## src/rtl/mipspkg.sv

```systemverilog
// Shared definitions for the data-memory arbiter.
//   arb_state_t : arbiter FSM state encoding
//   REQ_CORE / REQ_DBG : requester indices into the req/gnt/rvalid vectors
package mipspkg;

  typedef enum logic [1:0] {
    ST_IDLE   = 2'd0,
    ST_ACCESS = 2'd1,
    ST_RESP   = 2'd2
  } arb_state_t;

  localparam int NUM_REQ  = 2;
  localparam int REQ_CORE = 0;
  localparam int REQ_DBG  = 1;
  localparam int CNT_W    = 16;

endpackage

```

## src/rtl/dmem_arbiter.sv

```systemverilog
// Two-port round-robin arbiter in front of a single-port data RAM.
// Requester 0 is the core, requester 1 the debug loader.
//   clk, reset        : clock, async active-low reset
//   req/we/addr/wdata : per-requester request, held until gnt
//   gnt               : one-cycle pulse in the cycle the RAM access is issued
//   rvalid/rdata      : one-cycle read return, the cycle after gnt
//   ram_*             : single-port RAM interface (read data one cycle late)
//   conflict_cnt      : saturating count of IDLE cycles with both requesting
module dmem_arbiter
  import mipspkg::*;
#(
  parameter int ADDR_W = 8,
  parameter int DATA_W = 32
) (
  input  logic                            clk,
  input  logic                            reset,
  input  logic [NUM_REQ-1:0]              req,
  input  logic [NUM_REQ-1:0]              we,
  input  logic [NUM_REQ-1:0][ADDR_W-1:0]  addr,
  input  logic [NUM_REQ-1:0][DATA_W-1:0]  wdata,
  output logic [NUM_REQ-1:0]              gnt,
  output logic [NUM_REQ-1:0]              rvalid,
  output logic [DATA_W-1:0]               rdata,
  output logic                            ram_en,
  output logic                            ram_we,
  output logic [ADDR_W-1:0]               ram_addr,
  output logic [DATA_W-1:0]               ram_wdata,
  input  logic [DATA_W-1:0]               ram_rdata,
  output logic [CNT_W-1:0]                conflict_cnt
);

  arb_state_t        state_q, state_d;
  logic              last_q, last_d;   // 1 = debug granted last
  logic              win_q, win_d;
  logic              we_q, we_d;
  logic [ADDR_W-1:0] addr_q, addr_d;
  logic [DATA_W-1:0] wdata_q, wdata_d;
  logic [CNT_W-1:0]  cnt_q, cnt_d;

  // On a tie the requester not granted last wins; otherwise the sole one.
  function automatic logic rr_pick(input logic [NUM_REQ-1:0] r, input logic last);
    if (&r) return ~last;
    return r[REQ_DBG];
  endfunction

  always_comb begin
    state_d = state_q;
    last_d  = last_q;
    win_d   = win_q;
    we_d    = we_q;
    addr_d  = addr_q;
    wdata_d = wdata_q;
    cnt_d   = cnt_q;
    gnt     = '0;
    rvalid  = '0;
    rdata   = '0;
    ram_en  = 1'b0;
    ram_we  = 1'b0;
    case (state_q)
      ST_IDLE: begin
        if (|req) begin
          win_d   = rr_pick(req, last_q);
          we_d    = we[win_d];
          addr_d  = addr[win_d];
          wdata_d = wdata[win_d];
          state_d = ST_ACCESS;
        end
        if (&req && cnt_q != '1) cnt_d = cnt_q + 16'd1;
      end
      ST_ACCESS: begin
        ram_en     = 1'b1;
        ram_we     = we_q;
        gnt[win_q] = 1'b1;
        last_d     = win_q;
        state_d    = we_q ? ST_IDLE : ST_RESP;
      end
      ST_RESP: begin
        rvalid[win_q] = 1'b1;
        rdata         = ram_rdata;
        state_d       = ST_IDLE;
      end
      default: state_d = ST_IDLE;
    endcase
  end

  always_ff @(posedge clk or negedge reset) begin
    if (!reset) begin
      state_q <= ST_IDLE;
      last_q  <= 1'b1;   // debug "last", so the core wins the first tie
      win_q   <= 1'b0;
      we_q    <= 1'b0;
      addr_q  <= '0;
      wdata_q <= '0;
      cnt_q   <= '0;
    end else begin
      state_q <= state_d;
      last_q  <= last_d;
      win_q   <= win_d;
      we_q    <= we_d;
      addr_q  <= addr_d;
      wdata_q <= wdata_d;
      cnt_q   <= cnt_d;
    end
  end

  // Captured request registers only change at arbitration, so they already
  // hold their last value outside ACCESS.
  assign ram_addr     = addr_q;
  assign ram_wdata    = wdata_q;
  assign conflict_cnt = cnt_q;

endmodule

```

## config.mk

```make
export PLATFORM = ihp-sg13g2
export DESIGN_NAME = dmem_arbiter
export DESIGN_NICKNAME = d
export VERILOG_FILES = /design/src/rtl/mipspkg.sv /design/src/rtl/dmem_arbiter.sv
export SDC_FILE = /design/constraint.sdc
export NUM_CORES = 1
export LEC_CHECK = 0
export ABC_AREA = 1
export BUFFER_PORTS_ARGS = -buffer_cell sg13g2_buf_2
export CAP_MARGIN = 15
export CORE_MARGIN = 25
export CORE_UTILIZATION = 45
export CTS_CLUSTER_DIAMETER = 120
export DETAILED_ROUTE_END_ITERATION = 16
export GPL_ROUTABILITY_DRIVEN = 0
export MAX_ROUTING_LAYER = Metal4
export PLACE_DENSITY = 0.82
export SETUP_SLACK_MARGIN = 0.05
export SYNTH_ARGS = -nofsm -noshare
export SYNTH_HDL_FRONTEND = slang
export SYNTH_SLANG_ARGS = --single-unit
export TNS_END_PERCENT = 20
```

## constraint.sdc

```tcl
create_clock -name clk -period 2.45 [get_ports clk]
set_input_delay 0 -clock clk [delete_from_list [all_inputs] [get_ports clk]]
set_output_delay 0 -clock clk [all_outputs]
set_load 0.1 [all_outputs]
```

==> results.md, run 1 <==
* Hold Path Class: input pin to flip-flop
* CTS Buf Count at 17
* Total clock sinks at 61
* Max cap viols at 0
* Port bufs at 211
* Failing checks: fanout limit
* FP Rows at 29
* DIE HEIGHT at 165 um
* Kind of critical path: flip-flop to flip-flop
* Post-CTS Resized at 0
* Final worst-path cycle share at 84.8%
* Io pins at 212
* Post-CTS setup buffer count at 0
* Flop-to-flop setup slack at 0.37 ns
* Share of cells above drive strength 1 at 35.0%
* Post-route minimum period at 2.08 ns
* Vias per cell at 5.58
* P&R area growth vs syn at 64.1%
* Syn_area_per_cell at 15.0 um2
* Root Buffer: buf_4
* TNS Setup at 0 ns
* DIE AREA at 27,100 um2
* Synth warn at 1
* CP max FO at 8
* Seq/Total Area, Yosys at 50.4%
* Status: finished, violations left
* Layout Nets at 845
* Area of placed instances at 7940 um2
* Final slew viol count at 0
* Commonest non-fill, non-tap cell in the layout: buf_2
* Vias in the first global route at 4,015
* Hold Buf Count CTS at 84
* Initial antenna violation count at 0
* Hold path depth at 5
* Worst skew pair latency at 0.33 ns
* Syn nets at 513
* Req. time, crit path at 2.66 ns
* Hold Fails Final Rpt at 0
* Highest Clock Rate at 481 MHz
* Slew @ Worst Pin at 0.477 ns
* DIE WIDTH at 165 um
* Via count at 4,060
* Final HPWL DP at 15.0 mm
* CP arrival at 2.29 ns
* Synth Instances at 395
* Synth cell types at 18
* Max IR drop VDD at 0.0122 V
* First-pass GRT wire length at 31.7 mm
* 1st-pass router iterations at 5
* Remaining DRCs at 0
* Initial drt markers at 315
* Max-fanout violation count at 1
* Startpoint types: flip-flop
* Core area at 12,500 um2
* Antenna Cells at 0
* Static Leak at 268 nW
* Design area at 9720 um2
* Endpoints failing setup at 0
* Max_slew headroom at 81.0%
* Clock Path Buffers at 2
* Xor/xnor share of the synthesized area at 1.72%
* # Taps at 0
* Total global-route track usage at 15.1%
* PD cells at 672 nW/um2
* Hold Path Origin: req[0]
* Post-synthesis mux area share at 0%
* Largest net degree at the start of global routing at 17
* CTS tree: done
* CP endpoint kind: flip-flop
* Worst Hold End: conflict_cnt[14]$_DFFE_PN0P_
* H-tree depth at 4
* Synth Cell Area at 5920 um2
* Wirelength per Cell at 30.0 um
* Post-layout util at 77.6%
* Initial Utilization at 47.3%
* Largest family of logic cells by synthesized area: simple AND/OR/NAND/NOR gates
* Clock slew at reported path FFs at 0.03 ns
* Remaining Overflow, GRT at 0
* RSZ-0062 raised after global routing: no
* Max Clock Skew at 0.00594 ns
* Routed WL at 21.8 mm
* Post-DRT Antenna Nets at 0
* Simple-gate portion of the synthesized area at 28.5%
* Seq cells post-synth at 61
* Worst Reg-to-Reg Cells at 11
* Most frequent cells in the layout: 212 x buf_2, 87 x o21ai_1, 84 x dlygate4sd3_1
* Compound-cell area share of the yosys netlist at 14.2%
* R2R Path End: conflict_cnt[4]$_DFFE_PN0P_
* R2r startpoint: conflict_cnt[0]$_DFFE_PN0P_
## state kept, by name, summed over array words and instances (netlist names)
| name | cells |
|---|---|
| ram_wdata | 32 |
| conflict_cnt | 16 |
| ram_addr | 8 |
| state_q | 2 |
| last_q | 1 |
| we_q | 1 |
| win_q | 1 |
## cell usage after synthesis
cell,instances,area share (%)
nand2_2,22,4.0
nor2b_1,37,5.7
nand3_1,17,2.6
nand4_1,1,0.18
nand2_1,15,1.8
buf_4,2,0.49
nor3_2,4,1.1
inv_1,18,1.7
buf_1,22,2.7
nor2_1,55,6.7
a21oi_1,4,0.61
o21ai_1,87,13
buf_8,1,0.40
xor2_1,3,0.74
dfrbpq_1,61,50
xnor2_1,4,0.98
a21o_1,1,0.21
nand2b_1,41,6.3
## final cells by class
type                            instances  area, um2
Fill cell                             528       2800
Timing Repair Buffer                  338       3600
Multi-Input combinational cell        291       2630
Clock inverter                          3       16.3
Sequential cell                        61       2990
Clock buffer                           17        392
Inverter                               18       98.0
## power breakdown
part / internal (mW) / switching (mW)
combinational: 1.17 / 2.49
sequential: 1.91 / 0.174
clock: 0.494 / 0.285
total: 3.58 / 2.95
## cell families (layout without fill, tap and decap cells)
logic type | after synthesis | after routing
AOI/OAI and AO/OA | 92 | 92
and+or+nand+nor | 192 | 192
xor gates and xnor gates | 7 | 7
DFF | 61 | 61
buffers and inverters | 43 | 376
## critical path: stages, from the launching register on
cell and delay [ns]:
dfrbpq_1 0.24, nand2_2 0.10, nor3_2 0.16, nand4_1 0.27, nor3_2 0.19, nand3_1 0.25
nor3_2 0.15, nand3_1 0.14, buf_1 0.16, buf_1 0.16, nand3_1 0.08, nand2_2 0.06
## metal layers
metal	wire (um)	vias up	GRT usage, %
Metal5	0	-	-
Metal4	1450	0	0.237
Metal3	8580	218	14.5
Metal2	11800	1848	30.7
Metal1	-	1994	-
## worst max-delay path by stage
stage / from / endpoint / cells past startpoint
after floorplan: state_q[0]$_DFFE_PN0P_ / last_q$_DFFE_PN1P_ / 5
after global placement: conflict_cnt[0]$_DFFE_PN0P_ / conflict_cnt[10]$_DFFE_PN0P_ / 11
after detailed placement: conflict_cnt[0]$_DFFE_PN0P_ / conflict_cnt[4]$_DFFE_PN0P_ / 11
after CTS: conflict_cnt[0]$_DFFE_PN0P_ / conflict_cnt[4]$_DFFE_PN0P_ / 11
after global routing: conflict_cnt[0]$_DFFE_PN0P_ / conflict_cnt[4]$_DFFE_PN0P_ / 11
final: conflict_cnt[0]$_DFFE_PN0P_ / conflict_cnt[4]$_DFFE_PN0P_ / 11
## per-stage QoR
stage	hold slack [ns]	setup slack, ns	power, mW	instances
5_1_grt	0.0337	0.191	6.79	728
3_5_place_dp	0.217	0.417	5.09	624
2_1_floorplan	0.0970	0.381	4.39	395
3_3_place_gp	0.213	0.591	5.05	624
4_1_cts	0.00736	0.405	6.42	728
6_report	0.0253	0.373	6.53	728
(Power assumes the default switching activity.)
==> inputs of run 2 (changes only) <==
CORE_UTILIZATION = 41   (was 45)
PLACE_DENSITY = 0.78   (was 0.82)
clock period = 1.7 ns   (was 2.45 ns; I/O delays follow)
==> run 2 against run 1 <==
  * The flow still finishes with violations (fanout limit)
  * Sequential cell count did not move
  * Worst hold slack improved by 0.030 ns
  * Clock skew rose by 0.0024 ns
  * Die area rose by 6.8%
  * Critical path depth did not move
  * First-iteration DRC count fell by 40%
  * Clock power rose by 57%
  * Sequential power rose by 43%
  * Final area rose by 3.1%
  * Cell count rose by 4.1%
  * Register-to-register slack got worse by 0.25 ns
==> results.md, run 2 (synthesis gave the netlist of run 1 again) <==
* Startpoint types: flip-flop
* Via count at 3,990 (-1.7%)
* CP endpoint kind: flip-flop
* Max_slew headroom at 90.5% (+9.5 points)
* Highest Clock Rate at 636 MHz (+32%)
* CTS tree: done
* Post-layout util at 71.5% (-6.1 points)
* Remaining Overflow, GRT at 0 (unchanged)
* Register Area at 3000 um2 (+0.24%)
* Max Clock Skew at 0.00833 ns (+0.00239 ns)
* Io pins at 212 (unchanged)
* Port bufs at 211 (unchanged)
* Kind of critical path: flip-flop to flip-flop
* Vias in the first global route at 3,966 (-1.2%)
* TNS Setup at 0 ns (unchanged)
* Multi-input logic area at 2630 um2 (+0.35%)
* Layout Nets at 863 (+2.1%)
* Routed WL at 20.4 mm (-6.4%)
* Total global-route track usage at 12.9% (-2.2 points)
* Max IR drop VDD at 0.00889 V (-27%)
* Remaining DRCs at 0 (unchanged)
* # fillers at 659 (+25%)
* Largest register FFs at 32 (unchanged)
* CP max FO at 8 (unchanged)
* R2R Path End: conflict_cnt[6]$_DFFE_PN0P_
* Commonest non-fill, non-tap cell in the layout: buf_2
* Wirelength per Cell at 26.9 um (-10%)
* Area of placed instances at 8070 um2 (+1.6%)
* DIE WIDTH at 170 um (+3.3%)
* Clock slew at reported path FFs at 0.03 ns (about the same)
* Req. time, crit path at 1.91 ns (-0.75 ns)
* Hold path depth at 5 (unchanged)
* # placed instances at 634 (+1.6%)
* DIE AREA at 29,000 um2 (+6.8%)
* FP Rows at 31 (+6.9%)
* Failing checks: fanout limit
* Post-route minimum period at 1.57 ns (-0.504 ns)
* Hold Fails Final Rpt at 0 (unchanged)
* Total clock sinks at 61 (unchanged)
* DIE HEIGHT at 170 um (+3.3%)
* Post-DRT Antenna Nets at 0 (unchanged)
* H-tree depth at 4 (unchanged)
* Hold Path Origin: req[0]
* Design area at 10,000 um2 (+3.1%)
* Final HPWL DP at 15.4 mm (+2.9%)
* Worst skew pair latency at 0.33 ns (about the same)
* Status: finished, violations left
* P&R area growth vs syn at 69.1%
* Final worst-path cycle share at 92.6% (+7.8 points)
* 1st-pass router iterations at 4 (-1)
* Clock Path Buffers at 2 (unchanged)
* Hold Path Class: input pin to flip-flop
* Flop-to-flop setup slack at 0.13 ns (-0.25 ns)
* Vias per cell at 5.26 (-5.6%)
* Worst Hold End: conflict_cnt[13]$_DFFE_PN0P_
* Final slew viol count at 0 (unchanged)
* RSZ-0062 raised after global routing: yes
* First-pass GRT wire length at 29.6 mm (-6.7%)
* Initial antenna violation count at 0 (unchanged)
* Max-fanout violation count at 1 (unchanged)
* Worst Reg-to-Reg Cells at 11 (unchanged)
* # Taps at 0 (unchanged)
* Largest net degree at the start of global routing at 17 (unchanged)
* Endpoints failing setup at 0 (unchanged)
* CP arrival at 1.79 ns (-0.50 ns)
* WHS at 0.0552 ns (+0.0299 ns)
* Non-filler cells, final at 758 (+4.1%)
* Initial Utilization at 42.3% (-5.0 points)
* Antenna Cells at 0 (unchanged)
* Share of cells above drive strength 1 at 36.1% (+1.1 points)
* Static Leak at 342 nW (+28%)
* Most frequent cells in the layout: 221 x buf_2, 87 x o21ai_1, 84 x dlygate4sd3_1
* Slew @ Worst Pin at 0.239 ns (-0.238 ns)
* Initial drt markers at 190 (-40%)
* PD cells at 950 nW/um2 (+41%)
* Max cap viols at 0 (unchanged)
* R2r startpoint: conflict_cnt[0]$_DFFE_PN0P_
* CTS Buf Count at 17 (unchanged)
* Core area at 14,000 um2 (+12%)
* Root Buffer: buf_4
## run 2: changes by cell type in the layout (fill, tap and decap cells not counted), moves of 2 or more
cell	change
buf_2	+9
buf_1	+17
buf_8	+2
dfrbpq_2	+4
dfrbpq_1	-4
buf_4	+2
## run 2: layout make-up
type / count / share of cell area, %
flip-flops and latches: 61 / 29.9
inverters: 18 / 0.978
multi-input cells: 291 / 26.3
repair buffers: 356 / 37.9
clock buffers: 29 / 4.78
clock inverters: 3 / 0.163
## run 2: report_power, final
group          internal [mW]  switching (mW)
sequential              2.76           0.224
clock                  0.792           0.423
combinational           1.76            3.56
total                   5.31            4.20
## run 2: through the flow
| stage | total power, mW | worst slack (ns) |
|---|---|---|
| after global routing | 9.93 | -0.0354 |
| after CTS | 9.44 | 0.0638 |
| after detailed placement | 7.44 | 0.0804 |
| final | 9.51 | 0.127 |
| after floorplan | 6.34 | -0.120 |
| after global placement | 7.39 | 0.148 |
## run 2: how the worst max path moves through the flow
stage,start,end,slack (ns),cells past startpoint
finish,conflict_cnt[0]$_DFFE_PN0P_,conflict_cnt[6]$_DFFE_PN0P_,0.13,11
global route,conflict_cnt[0]$_DFFE_PN0P_,conflict_cnt[14]$_DFFE_PN0P_,-0.04,12
CTS,state_q[0]$_DFFE_PN0P_,ram_addr[1]$_DFFE_PN0P_,0.06,9
detailed placement,conflict_cnt[0]$_DFFE_PN0P_,conflict_cnt[9]$_DFFE_PN0P_,0.08,11
global placement,conflict_cnt[0]$_DFFE_PN0P_,conflict_cnt[6]$_DFFE_PN0P_,0.15,11
floorplan,conflict_cnt[1]$_DFFE_PN0P_,conflict_cnt[4]$_DFFE_PN0P_,-0.12,12
## run 2: what timing repair did
action,4_1_cts,5_1_grt
resized for setup,0,7
hold buffers,84,0
setup buffers,0,8
setup endpoints to repair,0,43
endpoints found under the hold margin,48,0
## run 2: worst max-delay path: stages, from the launching register on
cell and delay, ns:
dfrbpq_2 0.22, nand2_2 0.08, nor3_2 0.10, nand4_1 0.17, nor3_2 0.11, nand3_1 0.13, nor3_2 0.15, nand3_1 0.14
nand2_2 0.11, buf_4 0.16, nand2_2 0.06, nand2_2 0.03
## run 2: routing by layer
metal	track usage, %	up-vias	routed length (um)
Metal5	-	-	0
Metal2	25.1	1840	11700
Metal3	13.3	108	8000
Metal1	-	2042	-
Metal4	0.203	0	694
==> inputs of run 3 (changes only) <==
ABC_AREA = default   (was 1)
PLACE_DENSITY = 0.79   (was 0.78)
==> run 3 against run 2 <==
  * The run still ends with fanout limit unresolved
  * Clock-buffer cell count shrank 12
  * Worst setup slack worse by 0.011 ns
  * Die area is 3.2% lower
  * Utilization up 0.46 points
  * Critical endpoint is now ram_wdata[4]$_DFFE_PN0P_
  * Largest cell class unchanged
==> results.md, run 3 <==
* Synth Instances at 267 (-32%)
* Initial antenna violation count at 0 (unchanged)
* Initial Utilization at 42.8% (+0.46 points)
* Slew @ Worst Pin at 0.302 ns (+0.0628 ns)
* Clock Path Buffers at 2 (unchanged)
* Routed WL at 19.0 mm (-7.2%)
* Root Buffer: buf_4
* Antenna Cells at 0 (unchanged)
* Share of cells above drive strength 1 at 40.1% (+3.9 points)
* Endpoints failing setup at 0 (unchanged)
* Syn_area_per_cell at 21.2 um2 (+41%)
* Final slew viol count at 0 (unchanged)
* Layout Nets at 716 (-17%)
* First-pass GRT wire length at 27.4 mm (-7.3%)
* DIE AREA at 28,000 um2 (-3.2%)
* Synth cell types at 20 (+2)
* Seq/Total Area, Yosys at 52.8% (+2.4 points)
* # fillers at 548 (-17%)
* CTS Buf Count at 17 (unchanged)
* Max IR drop VDD at 0.0134 V (+51%)
* RSZ-0062 raised after global routing: yes
* Seq cells post-synth at 61 (unchanged)
* PD cells at 917 nW/um2 (-3.4%)
* CTS tree: done
* Highest Clock Rate at 631 MHz (-0.69%)
* Final worst-path cycle share at 93.2% (+0.64 points)
* Count leader, synth: mux2_1
* Hold Fails Final Rpt at 0 (unchanged)
* Commonest non-fill, non-tap cell in the layout: buf_2
* Flop-to-flop setup slack at 0.12 ns (about the same)
* Core area at 13,200 um2 (-5.6%)
* Kind of critical path: flip-flop to flip-flop
* Wirelength per Cell at 31.6 um (+17%)
* P&R area growth vs syn at 68.4%
* Via count at 3,176 (-20%)
* Vias per cell at 5.30 (+0.73%)
* Remaining Overflow, GRT at 0 (unchanged)
* CP max FO at 8 (unchanged)
* Total chip power at 8.73 mW (-8.2%)
* Failing checks: fanout limit
* Syn nets at 385 (-25%)
* Largest register FFs at 32 (unchanged)
* CP endpoint kind: flip-flop
* Max-fanout violation count at 1 (unchanged)
* Register Area at 2990 um2 (-0.24%)
* # Taps at 0 (unchanged)
* Status: finished, violations left
* Most frequent cells after synthesis: 86 x mux2_1, 61 x dfrbpq_1, 38 x and2_1
* Most frequent cells in the layout: 218 x buf_2, 86 x mux2_1, 84 x dlygate4sd3_1
* Req. time, crit path at 1.90 ns (about the same)
* Multi-input logic area at 2530 um2 (-3.8%)
* Port bufs at 211 (unchanged)
* Initial drt markers at 197 (+3.7%)
* DIE WIDTH at 167 um (-1.6%)
* Worst skew pair latency at 0.32 ns (about the same)
* Leading area contributor after synthesis: dfrbpq_1
* Final HPWL DP at 14.1 mm (-8.5%)
* Io pins at 212 (unchanged)
* DIE HEIGHT at 167 um (-1.6%)
* TNS Setup at 0 ns (unchanged)
* Clock slew at reported path FFs at 0.03 ns (about the same)
* Top FF cell, synth: dfrbpq_1
* Max cap viols at 0 (unchanged)
* Startpoint types: flip-flop
* Hold Path Class: input pin to flip-flop
* CP arrival at 1.79 ns (about the same)
* Static Leak at 334 nW (-2.3%)
* Hold path depth at 4 (-1)
* Post-route minimum period at 1.58 ns (+0.0109 ns)
* Post-layout util at 72.0% (+0.46 points)
* Remaining DRCs at 0 (unchanged)
* Total clock sinks at 61 (unchanged)
* Largest net degree at the start of global routing at 17 (unchanged)
* Synth warn at 1 (unchanged)
* Post-DRT Antenna Nets at 0 (unchanged)
* Synth area leaders: dfrbpq_1 53%, mux2_1 28%, and2_1 6.1%, nand4_1 1.9%, buf_1 1.3%
* Max Clock Skew at 0.00412 ns (-0.00421 ns)
* Vias in the first global route at 3,355 (-15%)
* Total global-route track usage at 12.5% (-0.39 points)
* Worst Reg-to-Reg Cells at 6 (-5)
* Max_slew headroom at 88.0% (-2.5 points)
* Synth Cell Area at 5660 um2 (-4.5%)
* H-tree depth at 4 (unchanged)
* 1st-pass router iterations at 4 (unchanged)
* Post-synth top area share at 52.8% (+2.4 points)
* FP Rows at 30 (-3.2%)
==> run 3: cell types whose count changed after synthesis, moves of 7 or more <==
cell	before	now
and2_1	0	38
buf_1	22	10
inv_1	18	5
mux2_1	0	86
nand2_1	15	8
nand2_2	22	0
nand2b_1	41	2
nand3_1	17	7
nand4_1	1	10
nor2_1	55	6
nor2b_1	37	6
o21ai_1	87	8
==> run 3: cells by family after synthesis <==
kind of cell | synth area share (%)
buf+inv | 2.41
xor+xnor | 1.54
simple gates | 13.9
flops | 52.8
mux | 27.6
compound gates | 1.76
==> run 3: metrics by stage <==
step / instances / area [um2] / setup WS [ns] / hold WS [ns]
2_1_floorplan: 267 / 5660 / 0.0101 / 0.0970
3_3_place_gp: 495 / 7740 / 0.475 / 0.204
3_5_place_dp: 495 / 7740 / 0.459 / 0.215
4_1_cts: 599 / 9520 / 0.118 / 0.00494
5_1_grt: 599 / 9520 / 0.0339 / 0.0122
6_report: 599 / 9520 / 0.116 / 0.0187
==> run 3: path summary, 6_finish.rpt <==
| kind | from | end |
|---|---|---|
| setup / recovery | last_q$_DFFE_PN1P_ | ram_wdata[4]$_DFFE_PN0P_ |
| hold / removal | req[0] | conflict_cnt[1]$_DFFE_PN0P_ |
| setup reg to reg | last_q$_DFFE_PN1P_ | ram_wdata[4]$_DFFE_PN0P_ |
| hold reg to reg | we_q$_DFFE_PN0P_ | state_q[1]$_DFFE_PN0P_ |
| max in group asynchronous | reset | ram_wdata[17]$_DFFE_PN0P_ |
| min in group asynchronous | reset | ram_wdata[23]$_DFFE_PN0P_ |
==> run 3: worst max-delay path, cell delays in order, from the launching register on <==
cell and delay, ns:
dfrbpq_1 0.18, o21ai_1 0.27, buf_8 0.17, buf_2 0.15, mux2_1 0.18, dlygate4sd3_1 0.39, mux2_1 0.13
==> run 3: per-layer routing <==
| layer | vias up | global-route usage, % | routed length (um) |
|---|---|---|---|
| Metal1 | 1647 | - | - |
| Metal2 | 1452 | 23.3 | 10300 |
| Metal3 | 77 | 13.6 | 8170 |
| Metal4 | 0 | 0.254 | 455 |
| Metal5 | - | - | 0 |
==> run 3: cell type report <==
| type | instances | area share [%] |
|---|---|---|
| clock buffer | 17 | 4.12 |
| timing repair buffer | 326 | 37.4 |
| clock inverter | 3 | 0.171 |
| sequential | 61 | 31.4 |
| inverter | 5 | 0.286 |
| multi-input combinational | 187 | 26.6 |
==> run 3: power breakdown <==
part,internal (mW),switching (mW)
Combinational,1.34,3.26
Clock,0.711,0.391
Sequential,2.76,0.269
Total,4.81,3.92
==> run 3: timing repair <==
action | CTS | global route
setup buffers | 0 | 0
hold buffers | 84 | 0
setup endpoints to repair | 0 | 11
gates resized for setup | 0 | 1
hold endpoints to repair | 44 | 0
